## config.mk

```make
export PLATFORM = ihp-sg13g2
export DESIGN_NAME = conv_encoder_214
export DESIGN_NICKNAME = d
export VERILOG_FILES = /design/src/rtl/conv_encoder_214.sv
export SDC_FILE = /design/constraint.sdc
export NUM_CORES = 1
export LEC_CHECK = 0
export ABC_AREA = 1
export BUFFER_PORTS_ARGS = -buffer_cell sg13g2_buf_4
export CAP_MARGIN = 40
export CORE_UTILIZATION = 55
export CTS_BUF_LIST = sg13g2_buf_2 sg13g2_buf_4 sg13g2_buf_8
export DETAILED_ROUTE_END_ITERATION = 8
export PLACE_DENSITY_LB_ADDON = 0.1
export SLEW_MARGIN = 20
export SYNTH_ARGS = -nofsm -noshare
export SYNTH_HDL_FRONTEND = slang
export SYNTH_SLANG_ARGS = --single-unit
export TNS_END_PERCENT = 100
```

## constraint.sdc

```tcl
create_clock -name clk -period 1.4 [get_ports clk]
set_input_delay 0.28 -clock clk [delete_from_list [all_inputs] [get_ports clk]]
set_output_delay 0.28 -clock clk [all_outputs]
set_load 0.01 [all_outputs]
```

## src/rtl/conv_encoder_214.sv

```systemverilog
// conv_encoder_214: rate-1/2, K=4 convolutional encoder (G0=17, G1=15 octal).
// Shifts a MSG_W-bit message out MSB first, one 2-bit symbol per clock,
// and assembles the full 2*MSG_W-bit codeword for the Viterbi decoder.
// Optional feature macro: ENC_TAIL_EN (zero-tail termination; the last three
// message bits are forced to 0 so every word ends in encoder state 000).
module conv_encoder_214 #(
    parameter int unsigned MSG_W = 7,
    parameter logic [3:0]  G0    = 4'b1111,
    parameter logic [3:0]  G1    = 4'b1101
) (
    input  logic                 clk,
    input  logic                 reset,
    input  logic                 start,
    input  logic [MSG_W-1:0]     msg,
    output logic                 busy,
    output logic [1:0]           sym,
    output logic                 sym_valid,
    output logic [2*MSG_W-1:0]   code,
    output logic                 done
);

    localparam int unsigned MEM_W  = 3;
    localparam int unsigned CODE_W = 2 * MSG_W;
    localparam int unsigned CNT_W  = (MSG_W > 1) ? $clog2(MSG_W) : 1;

    typedef enum logic {
        IDLE = 1'b0,
        ENC  = 1'b1
    } state_e;

    state_e              state_q;
    logic [MSG_W-1:0]    msg_q;
    logic [MEM_W-1:0]    enc_q;      // {s1, s2, s3}, s1 = most recent bit
    logic [CNT_W-1:0]    cnt_q;
    logic                busy_q;
    logic [1:0]          sym_q;
    logic                sym_valid_q;
    logic [CODE_W-1:0]   code_q;
    logic                done_q;

    logic                u_c;
    logic [MEM_W:0]      reg4_c;
    logic [1:0]          sym_d;
    logic                last_c;
    logic [MSG_W-1:0]    msg_load_c;

    // Encoder datapath: current bit plus memory against both generators
    always_comb begin
        u_c    = msg_q[MSG_W-1];
        reg4_c = {u_c, enc_q};
        sym_d  = {^(reg4_c & G0), ^(reg4_c & G1)};
        last_c = (cnt_q == CNT_W'(MSG_W - 1));
`ifdef ENC_TAIL_EN
        msg_load_c = {msg[MSG_W-1:MEM_W], MEM_W'(0)};
`else
        msg_load_c = msg;
`endif
    end

    // Control FSM and registered outputs
    always_ff @(posedge clk or posedge reset) begin
        if (reset) begin
            state_q     <= IDLE;
            msg_q       <= '0;
            enc_q       <= '0;
            cnt_q       <= '0;
            busy_q      <= 1'b0;
            sym_q       <= 2'b00;
            sym_valid_q <= 1'b0;
            code_q      <= '0;
            done_q      <= 1'b0;
        end else begin
            sym_valid_q <= 1'b0;
            done_q      <= 1'b0;
            case (state_q)
                IDLE: begin
                    if (start) begin
                        msg_q   <= msg_load_c;
                        enc_q   <= '0;
                        code_q  <= '0;
                        cnt_q   <= '0;
                        busy_q  <= 1'b1;
                        state_q <= ENC;
                    end
                end
                ENC: begin
                    sym_q       <= sym_d;
                    sym_valid_q <= 1'b1;
                    code_q      <= {code_q[CODE_W-3:0], sym_d};
                    enc_q       <= {u_c, enc_q[MEM_W-1:1]};
                    msg_q       <= {msg_q[MSG_W-2:0], 1'b0};
                    cnt_q       <= cnt_q + CNT_W'(1);
                    if (last_c) begin
                        cnt_q   <= '0;
                        busy_q  <= 1'b0;
                        done_q  <= 1'b1;
                        state_q <= IDLE;
                    end
                end
                default: state_q <= IDLE;
            endcase
        end
    end

    assign busy      = busy_q;
    assign sym       = sym_q;
    assign sym_valid = sym_valid_q;
    assign code      = code_q;
    assign done      = done_q;

endmodule
```

==> results of run 1 <==
[layer usage]
layer	up-vias	wire length, um	track usage (%)
Metal2	472	2120	14.9
Metal4	0	63	0
Metal1	564	-	-
Metal5	-	0	0
Metal3	9	1750	9.18
[layout make-up]
cell class / instances / area share [%]
multi-input cells: 84 / 23.2
inverters: 20 / 3.65
clock buffers: 9 / 2.69
clock inverters: 7 / 1.26
flip-flops and latches: 33 / 53.4
repair buffers: 38 / 15.8
[critical path, stage by stage (launching register included)]
cell      delay (ns)
dfrbpq_1        0.23
buf_1           0.15
nor2_2          0.15
buf_1           0.19
nand2_1         0.08
o21ai_1         0.05
[Yosys cell counts, drive strengths merged]
master / instances
nor4: 1
nand2: 44
buf: 4
inv: 20
nor2: 3
a21oi: 2
nand2b: 1
dfrbpq: 33
xnor2: 1
xor2: 1
nand3: 9
o21ai: 22
[kinds of logic after synthesis]
| group | synth area share [%] |
|---|---|
| AND/OR/NAND/NOR | 18.3 |
| buffers and inverters | 6.91 |
| AO/OA/AOI/OAI | 8.73 |
| XOR/XNOR | 1.16 |
| flip-flops | 64.8 |
[cell usage in the layout, fill, tap and decap left out]
| cell | count |
|---|---|
| nand3_1 | 9 |
| nand2b_1 | 1 |
| nor2_1 | 2 |
| o21ai_1 | 22 |
| xnor2_1 | 1 |
| inv_2 | 1 |
| buf_2 | 9 |
| buf_1 | 10 |
| inv_1 | 26 |
| xor2_1 | 1 |
| nor2_2 | 1 |
| buf_4 | 28 |
| nand2_1 | 44 |
| nor4_2 | 1 |
| dfrbpq_1 | 33 |
| a21oi_1 | 2 |
[through the flow]
step | utilization (%) | cell area (um^2) | setup slack, ns | std cells
after floorplan | - | 2490 | 0.340 | 141
after global placement | 67.9 | 2910 | 0.468 | 175
after detailed placement | 67.9 | 2910 | 0.431 | 175
after CTS | 70.7 | 3030 | 0.406 | 191
after global routing | 70.7 | 3030 | 0.290 | 191
final | 70.7 | 3030 | 0.411 | 191
[flip-flops by register name, indices dropped and copies added (netlist names)]
register / cells
msg_q: 7
sym: 2
state_q: 1
enc_q: 3
busy: 1
code: 14
cnt_q: 3
done: 1
sym_valid: 1
[where the power goes]
part	total (uW)	internal, uW	switching [uW]
clock network	355	141	213
registers	2010	1840	168
logic	882	422	460
total	3250	2410	842
[path summary, 6_finish.rpt]
path	endpoint	start	cells past startpoint
min	msg_q[0]	msg[0]	3
max	code[5]	state_q	5
max in group asynchronous	code[12]	reset	3
max reg2reg	code[5]	state_q	5
min reg2reg	msg_q[0]	msg_q[0]	2
min in group asynchronous	busy	reset	2
==> flow_summary.yaml, run 1 <==
die:
  dieHeight_um: 102
  core_um2: 4290
  taps: 0
  die_x_um: 102
  io_pins: 29
  fp-row-count: 17
  initial_core_util_pct: 58.1
  dieArea_um2: 10500
synthesis:
  postSynthCellCount: 141
  synth_cell_types: 15
  synth.area.top_cells: "dfrbpq_1 (65%), nand2_1 (13%), o21ai_1 (8.0%), inv_1 (4.1%), nand3_1 (3.3%)"
  yosysTopAreaCellShare_pct: 64.8
  synth_warnings: 1
  avgSynthCellArea_um2: 17.7
  ys_seq_area_share_pct: 64.8
  syn_nets: 151
  netlist_area_um2: 2490
  netlist.top_cell.by_area: "dfrbpq_1"
  ys_ff_latch: 33
timing:
  period_share_pct: 70.7
  setup-violations-final: 0
  tightest_slew_ns: 0.213
  fmax_mhz: 1010
  finalHoldViolations: 0
  rsz0062_at_grt: "false"
  drv_slew: 0
  worst_clock_skew_ns: 0.00837
  whs_ns: 0.212
  fin_setup_tns_ns: 0
  drv_fanout: 0
  period_needed_ns: 0.989
  relSlewSlack_pct: 91.5
setup_path:
  required_ns: 1.50
  end_kind: "flip-flop"
  criticalPathCategory: "reg -> reg"
  critical_path.max_fanout: 8
  worst_setup_path_start_kind: "flip-flop"
  worstPathArrival_ns: 1.09
  reg2reg_slack_ns: 0.41
cts:
  postCtsSetupBuffers: 0
  clk_latency_ns: 0.23
  cts_tree: "built"
  cts_hold_buffers: 0
  cts_buffer_depth: 2
  cts_buffers: 9
  cts_resized: 0
  cts.clk_slew.worst_paths_ns: 0.06
  cts.sinks: 33
  clock-root-buffer: "buf_2"
  htree_levels: 3
min_path:
  hp-class: "in -> reg"
global_routing:
  overflow: 0
  antenna_found_initial: 0
  grt_max_degree: 9
  grt_first_pass_wirelength_um: 6650
  grt_pass1_vias: 1122
  track_usage_pct: 5.83
placed_design:
  dp_hpwl_um: 3020
  port_buffers: 28
  finalWeightedCongestion: 0.469
drt:
  drt-initial-drc-count: 37
  routed_wl_um: 3930
  dr_total_vias: 1045
  vias_per_cell: 5.47
  drt_pass1_iterations: 6
  wl_per_cell_um: 20.6
  drc: 0
  ant_nets: 0
flow_run:
  drv_cap: 0
power_and_ir_drop:
  leakage_uw: 0.0968
  power.total_uw: 3250
  power_density_nw_per_um2: 1070
  ir_drop_mv: 8.47
cells_and_area:
  num-fill-cells: 201
  drive_above_1_share_pct: 20.9
  area_growth_pct: 21.5
  regArea_um2: 1620
  n_antenna_cell: 0
  multi_input_area_um2: 704
  layout.nets: 196
outcome:
  run_status: "complete, no violations"
No activity file was read; power rests on OpenSTA's default activity.
==> run 2, diff against run 1 <==
--- a/config.mk
+++ b/config.mk
@@ -5,10 +5,10 @@
 export SDC_FILE = /design/constraint.sdc
 export NUM_CORES = 1
 export LEC_CHECK = 0
-export ABC_AREA = 1
+export ABC_AREA = 0
 export BUFFER_PORTS_ARGS = -buffer_cell sg13g2_buf_4
 export CAP_MARGIN = 40
-export CORE_UTILIZATION = 55
+export CORE_UTILIZATION = 56
 export CTS_BUF_LIST = sg13g2_buf_2 sg13g2_buf_4 sg13g2_buf_8
 export DETAILED_ROUTE_END_ITERATION = 8
 export PLACE_DENSITY_LB_ADDON = 0.1
==> constraint.sdc (replaced) <==
create_clock -name clk -period 0.95 [get_ports clk]
set_input_delay 0.19 -clock clk [delete_from_list [all_inputs] [get_ports clk]]
set_output_delay 0.19 -clock clk [all_outputs]
set_load 0.01 [all_outputs]
==> run 2 against run 1 <==
  * Global-route usage up 0.85 points
  * Sequential power is 45% higher
  * Non-clock buffer count up 6
  * Power is 46% higher
  * Clock skew is 0.00077 ns lower
  * Sequential share of layout area down 2.1 points
  * Maximum frequency is 20% higher
  * Worst setup slack worse by 0.28 ns
  * Clock power increased by 48%
  * Critical path type unchanged
==> flow_summary.yaml, run 2 <==
synthesis:
  netlist_area_um2: 2610
  synth_most_common_cell: "dfrbpq_1"
  synth_warnings: 1
  avgSynthCellArea_um2: 18.7
  yosys-top-cells-count: "dfrbpq_1 (33), o21ai_1 (21), nand2_1 (19)"
  postSynthCellCount: 139
  ys.flop_type: "dfrbpq_1"
  netlist.top_cell.by_area: "dfrbpq_1"
  synth_cell_types: 23
  syn_nets: 149
  synth.area.top_cells: "dfrbpq_1 (62%), o21ai_1 (7.3%), nand2_1 (5.3%), a21oi_1 (2.8%), inv_1 (2.5%)"
  ys_seq_area_share_pct: 62.1
  yosysTopAreaCellShare_pct: 62.1
  ys_ff_latch: 33
die:
  core_um2: 4350
  die_x_um: 103
  fp-row-count: 17
  dieHeight_um: 103
  initial_core_util_pct: 59.9
  dieArea_um2: 10700
  taps: 0
  io_pins: 29
timing:
  drv_slew: 0
  finalHoldViolations: 0
  tightest_slew_ns: 0.231
  fmax_mhz: 1220
  rsz0062_at_grt: "false"
  drv_fanout: 0
  fin_setup_tns_ns: 0
  worst_clock_skew_ns: 0.00760
  setup-violations-final: 0
  period_share_pct: 86.4
  relSlewSlack_pct: 90.8
  period_needed_ns: 0.821
outcome:
  run_status: "complete, no violations"
drt:
  ant_nets: 0
  routed_wl_um: 4520
  drt-initial-drc-count: 82
  drt_pass1_iterations: 4
  drc: 0
  wl_per_cell_um: 23.6
  vias_per_cell: 6.00
  dr_total_vias: 1152
cts:
  cts_tree: "built"
  clk_latency_ns: 0.24
  cts.clk_slew.worst_paths_ns: 0.05
  clock-root-buffer: "buf_2"
  cts_buffer_depth: 2
  cts.sinks: 33
  postCtsSetupBuffers: 0
  cts_buffers: 9
  htree_levels: 3
power_and_ir_drop:
  ir_drop_mv: 8.16
  p_switching_uw: 1190
  p_comb_share_pct: 27.8
  pwr-share-clk_pct: 11.1
  p_seq_share_pct: 61.2
  power_density_nw_per_um2: 1510
  power.total_uw: 4760
  internal_power_uw: 3570
  leakage_uw: 0.0983
  switching_share_pct: 24.9
cells_and_area:
  layout.nets: 197
  num-fill-cells: 188
  n_antenna_cell: 0
  mostFrequentLayoutCell: "dfrbpq_1"
  final_cell_mix: "dfrbpq_1 (33), buf_4 (29), o21ai_1 (21)"
  regArea_um2: 1620
  area_growth_pct: 21.0
  largest_reg_flops: 14
  multi_input_area_um2: 797
  final_area_um2: 3150
  drive_above_1_share_pct: 22.9
placed_design:
  port_buffers: 28
  finalWeightedCongestion: 0.487
  dpl_cell_area_um2: 3030
  dp_hpwl_um: 3390
setup_path:
  critical_path.max_fanout: 7
  worst_setup_path_start_kind: "flip-flop"
  reg2regPathDepth: 4
  required_ns: 1.05
  criticalPathCategory: "reg -> reg"
  worstPathArrival_ns: 0.92
  end_kind: "flip-flop"
global_routing:
  grt_pass1_vias: 1142
  grt_first_pass_wirelength_um: 7590
  antenna_found_initial: 0
  overflow: 0
  track_usage_pct: 6.68
  grt_max_degree: 9
min_path:
  hold_depth: 3
  hp-class: "in -> reg"
flow_run:
  drv_cap: 0
[run 2: changes by cell type in the layout (fill, tap and decap cells not counted), moves of 4 or more]
cell,before,now
and2_1,0,7
inv_1,26,18
a21oi_1,2,8
a21o_1,0,4
nand2_1,44,19
[run 2: path summary, 6_finish.rpt]
check                                end  slack (ns)     start
worst max register to register  msg_q[1]        0.13   state_q
max in group asynchronous        code[0]        0.43     reset
min in group asynchronous       msg_q[6]        0.21     reset
worst min-delay path            msg_q[0]        0.12    msg[0]
worst max-delay path            msg_q[1]        0.13   state_q
worst min register to register  msg_q[2]        0.30  msg_q[1]
[run 2: cells by family after synthesis]
family / after synthesis / synth area share (%)
buffers and inverters: 21 / 7.38
AND/OR/NAND/NOR: 43 / 13.6
multiplexers: 2 / 1.39
XOR/XNOR: 4 / 2.23
AO/OA/AOI/OAI: 36 / 13.3
flip-flops: 33 / 62.1
[run 2: power groups by stage]
stage               clock network (uW)  registers, uW  logic [uW]
floorplan                            0           2940         694
global placement                     0           2920        1270
detailed placement                   0           2950        1320
CTS                                545           2910        1340
global route                       614           2960        1470
finish                             526           2910        1320
[run 2: worst max-delay path, stage by stage, from the launching register on]
cell,delay [ns]
dfrbpq_1,0.25
buf_1,0.17
buf_2,0.15
nand2_1,0.08
o21ai_1,0.05
[run 2: metrics by stage]
stage	setup slack (ns)	std cells	hold WS (ns)	utilization, %
floorplan	0.248	139	0.258	-
global placement	0.147	176	0.272	69.7
detailed placement	0.112	176	0.276	69.7
CTS	0.0785	192	0.113	72.4
global route	0.0513	192	0.101	72.5
finish	0.129	192	0.122	72.5
[run 2: what timing repair did]
action | CTS | global route
gates resized for setup | 0 | 1
endpoints found under the setup margin | 0 | 2
hold buffers | 0 | 0
hold endpoints to repair | 0 | 0
[run 2: final cells by class]
class | instances | share of cell area [%]
flip-flops and latches | 33 | 51.3
multi-input cells | 85 | 25.3
clock inverters | 7 | 1.21
repair buffers | 44 | 16.9
clock buffers | 9 | 2.59
inverters | 14 | 2.71
[run 2: metal layers]
layer   wire (um)  global-route usage [%]  up-vias
Metal2       2410                    18.7      519
Metal3       1860                    9.24       51
Metal5          0                       0        -
Metal1          -                       -      582
Metal4        250                  0.0919        0
==> run 3, diff against run 2 <==
--- a/config.mk
+++ b/config.mk
@@ -12,6 +12,7 @@
 export CTS_BUF_LIST = sg13g2_buf_2 sg13g2_buf_4 sg13g2_buf_8
 export DETAILED_ROUTE_END_ITERATION = 8
 export PLACE_DENSITY_LB_ADDON = 0.1
+export SKIP_CTS_REPAIR_TIMING = 1
 export SLEW_MARGIN = 20
 export SYNTH_ARGS = -nofsm -noshare
 export SYNTH_HDL_FRONTEND = slang
==> constraint.sdc (replaced) <==
create_clock -name clk -period 0.8 [get_ports clk]
set_input_delay 0.16 -clock clk [delete_from_list [all_inputs] [get_ports clk]]
set_output_delay 0.16 -clock clk [all_outputs]
set_load 0.01 [all_outputs]
==> run 3 against run 2 <==
  * Core utilization grew 1.4 points
  * Final cell count is 0.52% higher
  * Sequential cell count unchanged
  * Critical path type unchanged
  * Critical endpoint is now sym[1]
==> flow_summary.yaml, run 3 (same netlist as run 2, synthesis figures left out) <==
outcome:
  run_status: "complete, no violations"
cells_and_area:
  n_antenna_cell: 0
  mostFrequentLayoutCell: "dfrbpq_1"
  layout.nets: 198
  fin_util_pct: 73.9
  area_growth_pct: 23.3
  largest_reg_flops: 14
  fin_cells: 193
  final_cell_mix: "dfrbpq_1 (32), buf_4 (28), o21ai_1 (21)"
  drive_above_1_share_pct: 26.9
drt:
  drt_pass1_iterations: 4
  highest-signal-layer: "Metal4"
  metal3_length_um: 1890
  ant_nets: 0
  wl_metal4_um: 86
  wl_metal2_um: 2500
  dr_total_vias: 1106
  vias_per_cell: 5.73
  routed_wl_um: 4480
  drc: 0
  wl_per_cell_um: 23.2
  drt-initial-drc-count: 73
timing:
  drv_fanout: 0
  period_needed_ns: 0.733
  worst_clock_skew_ns: 0.00901
  period_share_pct: 91.7
  rsz0062_at_grt: "true"
  drv_slew: 0
  whs_ns: 0.104
  tightest_slew_ns: 0.195
  fmax_mhz: 1360
  setup-violations-final: 0
  relSlewSlack_pct: 92.2
  fin_setup_tns_ns: 0
  finalHoldViolations: 0
setup_path:
  reg2regPathDepth: 3
  critical_path.max_fanout: 2
  worst_setup_path_start_kind: "flip-flop"
  criticalPathCategory: "reg -> reg"
  required_ns: 0.91
  end_kind: "flip-flop"
  worstPathArrival_ns: 0.84
cts:
  htree_levels: 3
  clock-root-buffer: "buf_2"
  cts_tree: "built"
  cts_buffers: 9
  cts.clk_slew.worst_paths_ns: 0.06
  cts.sinks: 33
  cts_buffer_depth: 2
  clk_latency_ns: 0.23
placed_design:
  finalWeightedCongestion: 0.483
  port_buffers: 28
  dp_hpwl_um: 3410
  dp.cells: 177
min_path:
  hp-class: "in -> reg"
  hold_depth: 3
global_routing:
  grt_max_degree: 9
  grt_first_pass_wirelength_um: 7570
  track_usage_pct: 6.46
  overflow: 0
  antenna_found_initial: 0
  grt_pass1_vias: 1171
die:
  io_pins: 29
  die_x_um: 103
  fp-row-count: 17
  core_um2: 4350
  taps: 0
  initial_core_util_pct: 59.9
  dieHeight_um: 103
  dieArea_um2: 10700
power_and_ir_drop:
  power_density_nw_per_um2: 1780
  ir_drop_mv: 10.3
  leakage_uw: 0.0949
  power.total_uw: 5710
flow_run:
  drv_cap: 0
run 3: cell types whose count changed in the layout (fill, tap and decap cells not counted):
cell	change
buf_1	-5
buf_2	+4
buf_8	+3
buf_4	-1
dfrbpq_1	-1
dfrbpq_2	+1
nor2b_1	-1
nor2b_2	+1
run 3: layout make-up:
type / count / area [um^2]
clock buffer: 9 / 81.6
clock inverter: 7 / 38.1
fill: 190 / 1140
inverter: 14 / 85.3
multi-input combinational: 85 / 800
sequential: 33 / 1620
timing repair buffer: 45 / 590
run 3: power by group:
group	switching (uW)	total (uW)	internal, uW
Clock	382	630	248
Sequential	303	3460	3160
Combinational	720	1620	901
run 3: critical path, stage by stage (launching register included):
cell	delay, ns
dfrbpq_1	0.20
xor2_1	0.17
xnor2_1	0.13
mux2_1	0.12
run 3: final timing paths:
kind / end / startpoint / slack, ns
max: sym[1] / msg_q[6] / 0.07
min in group asynchronous: msg_q[6] / reset / 0.20
min reg2reg: msg_q[5] / msg_q[4] / 0.30
max reg2reg: sym[1] / msg_q[6] / 0.07
min: msg_q[0] / msg[0] / 0.10
max in group asynchronous: code[10] / reset / 0.39
run 3: metal layers:
layer   GRT usage [%]  vias up
Metal5              0        -
Metal1              -      585
Metal2           17.5      506
Metal4              0        0
Metal3           9.44       15
run 3: stage by stage:
stage                     setup slack [ns]  cell area (um^2)
after floorplan                     0.0983              2610
after global placement              0.0362              3090
after detailed placement           0.00186              3090
after CTS                          -0.0201              3210
after global routing              -0.00523              3210
final                               0.0665              3210
